**src/rtl/multiword_add_seq.sv**
```systemverilog
// Multi-precision add/subtract sequencer built around one 16-bit ripple-carry slice.
// Operands are captured on start and processed one 16-bit word per clock, LSW first,
// with the inter-word carry held in a register. Subtraction is a + ~b + 1.
module multiword_add_seq #(
  parameter int unsigned WORDS = 4
) (
  input  logic                  clk,
  input  logic                  rst_n,
  input  logic                  start_i,
  input  logic                  sub_i,
  input  logic [16*WORDS-1:0]   a_i,
  input  logic [16*WORDS-1:0]   b_i,
  output logic                  busy_o,
  output logic                  done_o,
  output logic [16*WORDS-1:0]   result_o,
  output logic                  c_out_o,
  output logic                  overflow_o
);

  localparam int unsigned W    = 16 * WORDS;
  localparam int unsigned IdxW = $clog2(WORDS);

  localparam logic [1:0] StIdle = 2'd0;
  localparam logic [1:0] StRun  = 2'd1;
  localparam logic [1:0] StDone = 2'd2;

  localparam logic [IdxW-1:0] LastIdx = IdxW'(WORDS - 1);

  logic [1:0]      state_q, state_d;
  logic [IdxW-1:0] idx_q, idx_d;
  logic            carry_q, carry_d;
  logic            sub_q, sub_d;
  logic [W-1:0]    a_q, a_d;
  logic [W-1:0]    b_q, b_d;
  logic [W-1:0]    result_q, result_d;
  logic            c_out_q, c_out_d;
  logic            ovf_q, ovf_d;

  logic [15:0]     a_word;
  logic [15:0]     bx_word;
  logic [15:0]     s_word;
  logic            cy;

  // Adder slice: selects the current word and forms a + (b ^ sub) + carry.
  always_comb begin
    a_word          = a_q[{idx_q, 4'b0000} +: 16];
    bx_word         = b_q[{idx_q, 4'b0000} +: 16] ^ {16{sub_q}};
    {cy, s_word}    = {1'b0, a_word} + {1'b0, bx_word} + {16'b0, carry_q};
  end

  // Next-state logic for the sequencer and the result/flag registers.
  always_comb begin
    state_d  = state_q;
    idx_d    = idx_q;
    carry_d  = carry_q;
    sub_d    = sub_q;
    a_d      = a_q;
    b_d      = b_q;
    result_d = result_q;
    c_out_d  = c_out_q;
    ovf_d    = ovf_q;

    case (state_q)
      StIdle, StDone: begin
        if (start_i) begin
          a_d     = a_i;
          b_d     = b_i;
          sub_d   = sub_i;
          // Seeding the carry with sub supplies the +1 of the two's complement.
          carry_d = sub_i;
          idx_d   = '0;
          state_d = StRun;
        end else if (state_q == StDone) begin
          state_d = StIdle;
        end
      end
      StRun: begin
        result_d[{idx_q, 4'b0000} +: 16] = s_word;
        carry_d = cy;
        if (idx_q == LastIdx) begin
          c_out_d = cy;
          // Signed overflow: like-signed slice inputs giving a differently-signed sum.
          ovf_d   = (a_word[15] == bx_word[15]) && (s_word[15] != a_word[15]);
          state_d = StDone;
        end else begin
          idx_d = idx_q + 1'b1;
        end
      end
      default: state_d = StIdle;
    endcase
  end

  // State registers with asynchronous active-low reset.
  always_ff @(posedge clk or negedge rst_n) begin
    if (!rst_n) begin
      state_q  <= StIdle;
      idx_q    <= '0;
      carry_q  <= 1'b0;
      sub_q    <= 1'b0;
      a_q      <= '0;
      b_q      <= '0;
      result_q <= '0;
      c_out_q  <= 1'b0;
      ovf_q    <= 1'b0;
    end else begin
      state_q  <= state_d;
      idx_q    <= idx_d;
      carry_q  <= carry_d;
      sub_q    <= sub_d;
      a_q      <= a_d;
      b_q      <= b_d;
      result_q <= result_d;
      c_out_q  <= c_out_d;
      ovf_q    <= ovf_d;
    end
  end

  // Status outputs decode directly from the state register.
  always_comb begin
    busy_o     = (state_q == StRun);
    done_o     = (state_q == StDone);
    result_o   = result_q;
    c_out_o    = c_out_q;
    overflow_o = ovf_q;
  end

endmodule

```
**config.mk**
```make
export PLATFORM = asap7
export DESIGN_NAME = multiword_add_seq
export DESIGN_NICKNAME = d
export VERILOG_FILES = /design/src/rtl/multiword_add_seq.sv
export SDC_FILE = /design/constraint.sdc
export NUM_CORES = 1
export LEC_CHECK = 0
export ABC_CLOCK_PERIOD_IN_PS = 922
export BUFFER_PORTS_ARGS = -buffer_cell BUFx2_ASAP7_75t_R
export CORE_ASPECT_RATIO = 1.25
export CORE_UTILIZATION = 50
export CORNER = TC
export DETAILED_ROUTE_END_ITERATION = 7
export HOLD_SLACK_MARGIN = 8.0
export PLACE_DENSITY_LB_ADDON = 0.05
export SLEW_MARGIN = 20
export SYNTH_ARGS = -nofsm -noshare
export SYNTH_HDL_FRONTEND = slang
export SYNTH_SLANG_ARGS = --single-unit
```
**constraint.sdc**
```tcl
# times in ps, capacitances in fF
create_clock -name clk -period 922 [get_ports clk]
set_clock_uncertainty 10 [all_clocks]
set_input_delay 138.3 -clock clk [delete_from_list [all_inputs] [get_ports clk]]
set_output_delay 138.3 -clock clk [all_outputs]
set_load 1 [all_outputs]
```
==> flow_results.xml <==
<?xml version="1.0" encoding="UTF-8"?>
<metrics>
  <group name="outcome">
    <metric name="status" unit="">complete, no violations</metric>
  </group>
  <group name="drt">
    <metric name="antenna_violating_nets_left" unit="">0</metric>
    <metric name="route.final.wire_length" unit="mm">3.93</metric>
    <metric name="routed_wire_length_per_instance" unit="um">2.22</metric>
    <metric name="via_count" unit="">12700</metric>
    <metric name="post_detailed_route_via_to_cell_ratio" unit="">7.17</metric>
    <metric name="drc" unit="">0</metric>
    <metric name="tritonroute_pass_1_iters" unit="">4</metric>
    <metric name="first_iter_violations" unit="">353</metric>
  </group>
  <group name="global_route">
    <metric name="m3_usage_in_global_routing" unit="">0.189</metric>
    <metric name="use_m4" unit="">0.0261</metric>
    <metric name="grt_max_degree" unit="">146</metric>
    <metric name="grt-ovfl-total" unit="">0</metric>
    <metric name="top_usage_layer" unit="">M2</metric>
    <metric name="grt_pass1_vias" unit="">11500</metric>
    <metric name="grt_m2_use" unit="">0.272</metric>
    <metric name="gr-usage-all-layers" unit="">0.103</metric>
    <metric name="grt_first_pass_wirelength" unit="mm">6.13</metric>
  </group>
  <group name="logic_synthesis">
    <metric name="top_cells_by_instance_count_after_synthesis" unit="">200 x DFFASRHQNx1, 129 x NAND2x1, 119 x AO21x1, 107 x OA21x2, 93 x INVx1</metric>
    <metric name="synth-async-reset-ratio" unit="">1.00</metric>
    <metric name="synth_top_cells_by_area" unit="">DFFASRHQNx1 40%, AO211x2 8.2%, NAND2x1 6.0%</metric>
    <metric name="ys.warnings.count" unit="">1</metric>
    <metric name="netlist_area" unit="um^2">190</metric>
    <metric name="synth_top_area_cell" unit="">DFFASRHQNx1</metric>
    <metric name="synthCells" unit="">1252</metric>
    <metric name="yosysSeqAreaShare" unit="">0.400</metric>
    <metric name="ys_dominant_reg_cell" unit="">DFFASRHQNx1</metric>
    <metric name="synth.ff_latch_count" unit="">200</metric>
    <metric name="most_repeated_cell_in_the_gate_level_netlist_after_synthesis" unit="">DFFASRHQNx1</metric>
    <metric name="synth.avg_cell_area" unit="um^2">0.151</metric>
    <metric name="count_of_cell_types_in_the_netlist" unit="">50</metric>
    <metric name="post-synth-top-area-fraction" unit="">0.400</metric>
  </group>
  <group name="critical_path">
    <metric name="critPathRequiredTime" unit="ps">970</metric>
    <metric name="crit_type" unit="">reg -&gt; reg</metric>
    <metric name="timing.critical_path.arrival" unit="ps">695</metric>
    <metric name="timing.critical_path.fanout_max" unit="">46</metric>
    <metric name="worst-r2r-cell-count" unit="">10</metric>
    <metric name="critical_path.endpoint_type" unit="">register</metric>
    <metric name="timing.rr.start" unit="">idx_q[0]</metric>
    <metric name="setup.worst_path.start" unit="">idx_q[0]</metric>
    <metric name="critical_path_startpoint_category" unit="">register</metric>
  </group>
  <group name="sta">
    <metric name="finalMaxSlewViolations" unit="">0</metric>
    <metric name="worst_slew_pin_slew" unit="ps">224</metric>
    <metric name="timing.final.crit_share" unit="">0.701</metric>
    <metric name="finalHoldViolations" unit="">0</metric>
    <metric name="finalSetupViolCount" unit="">0</metric>
    <metric name="timing.max_slew.rel_slack" unit="">0.299</metric>
    <metric name="peak_clock_frequency_supported_by_timing" unit="GHz">1.55</metric>
    <metric name="unrepaired_setup_endpoints_after_global_routing" unit="">false</metric>
    <metric name="finalWorstPathRequiredPeriod" unit="ps">646</metric>
    <metric name="fin_tns_setup" unit="ps">0</metric>
  </group>
  <group name="layout">
    <metric name="area_growth_syn_to_layout" unit="%">16.3</metric>
    <metric name="n_antenna_cell" unit="">0</metric>
    <metric name="num-nets-final" unit="">1731</metric>
    <metric name="nFillCells" unit="">2071</metric>
    <metric name="final_layout_size_suffix_gt1_frac" unit="">0.378</metric>
  </group>
  <group name="clock_tree">
    <metric name="worst_setup_hold_path_clk_slew" unit="ps">15</metric>
    <metric name="cts_post_setup_buffers_inserted" unit="">0</metric>
    <metric name="cts_hold_repair.buffers" unit="">0</metric>
    <metric name="insertion_delay" unit="ps">83</metric>
    <metric name="tritoncts" unit="">done</metric>
    <metric name="clock_path_buffers" unit="">2</metric>
    <metric name="cts.sink_count" unit="">200</metric>
    <metric name="ctsHtreeMaxLevel" unit="">4</metric>
    <metric name="cts_root_buf" unit="">BUFx8</metric>
    <metric name="cts_buffers" unit="">17</metric>
    <metric name="ctsResizeCount" unit="">0</metric>
  </group>
  <group name="min_path">
    <metric name="min_path_type" unit="">in -&gt; async</metric>
  </group>
  <group name="placement">
    <metric name="portBuffers" unit="">199</metric>
    <metric name="hpwl" unit="mm">2.94</metric>
    <metric name="gp_routability_congestion" unit="">0.568</metric>
  </group>
  <group name="floorplan">
    <metric name="core" unit="um^2">376</metric>
    <metric name="floorplan.io_pins" unit="">200</metric>
    <metric name="design.die.area" unit="um^2">462</metric>
    <metric name="fp.dieH" unit="um">23.8</metric>
    <metric name="dieWidth" unit="um">19.4</metric>
    <metric name="start_util" unit="">0.505</metric>
    <metric name="core.rowCount" unit="">80</metric>
  </group>
  <group name="flow_run">
    <metric name="cap_violations" unit="">0</metric>
  </group>
</metrics>
==> placed cells by master (no fill, tap or decap), types with 13 or more instances in the layout <==
master,netlist,final
AND2x2,74,74
AND3x1,27,27
AO211x2,67,67
AO21x1,119,119
AO221x1,13,13
AOI211x1,43,43
BUFx16f,0,17
BUFx2,58,199
DFFASRHQNx1,200,200
INVx1,93,93
NAND2x1,129,129
NOR2x1,83,83
OA211x2,31,31
OA21x2,107,107
OR2x2,17,17
OR3x1,19,19
TIEHIx1,1,200
XNOR2x2,23,23
==> layer usage <==
| metal | routed length (um) | share of wire |
|---|---|---|
| M2 | 1750 | 0.45 |
| M3 | 1760 | 0.45 |
| M4 | 324 | 0.082 |
| M5 | 91 | 0.023 |
| M6 | 0 | 0 |
| M7 | 0 | 0 |
==> layout make-up <==
| class | instances | area (um^2) | area share |
|---|---|---|---|
| clock inverters | 11 | 2.10 | 0.00952 |
| multi-input cells | 870 | 102 | 0.461 |
| tie cells | 200 | 8.75 | 0.0397 |
| clock buffers | 21 | 5.93 | 0.0269 |
| flip-flops and latches | 200 | 75.8 | 0.344 |
| well taps | 160 | 4.67 | 0.0212 |
| inverters | 95 | 4.23 | 0.0192 |
| repair buffers | 213 | 17.5 | 0.0792 |
==> cell families (layout without fill, tap and decap cells) <==
group / Yosys count / after routing / synth area share
flops: 200 / 200 / 0.400
buf+inv: 181 / 340 / 0.0642
fa+ha+maj: 12 / 12 / 0.00907
simple gates: 391 / 391 / 0.190
other cells: 1 / 200 / 0.000231
compound gates: 442 / 442 / 0.316
xor+xnor: 25 / 25 / 0.0211
==> critical path, stage by stage, from the launching register on <==
cell and delay, ps:
DFFASRHQNx1 137, INVx4 78, BUFx6f 54, AOI211x1 52, OA211x2 49, OR5x1 55
NAND2x2 25, AO211x2 33, AOI22x1 21, AOI21x1 30, OA31x2 37
==> flip-flops by register name (all words and copies together), names as in the netlist <==
| name | flops |
|---|---|
| carry_q | 1 |
| result_o | 64 |
| overflow_o | 1 |
| sub_q | 1 |
| b_q | 64 |
| c_out_o | 1 |
| idx_q | 2 |
| state_q | 2 |
| a_q | 64 |
==> metrics by stage <==
step	cell area, um^2	hold slack, ps	cells	setup slack (ps)	util
6_report	221	51.1	1770	276	0.587
5_1_grt	221	51.3	1770	255	0.587
4_1_cts	219	56.4	1766	281	0.583
3_5_place_dp	211	56.8	1734	288	0.562
3_3_place_gp	211	55.7	1734	297	0.562
2_1_floorplan	198	52.5	1451	271	-
==> path summary, 6_finish.rpt <==
path	to	slack [ps]
max	result_o[31]	276
min	result_o[26]	51
max reg2reg	result_o[31]	276
min reg2reg	result_o[27]	57
max in group asynchronous	a_q[52]	658
min in group clk	result_o[27]	57
Power is left out: the tool's default activity adds up to more than one toggle a clock period on the data nets, which glitch-free logic cannot reach.
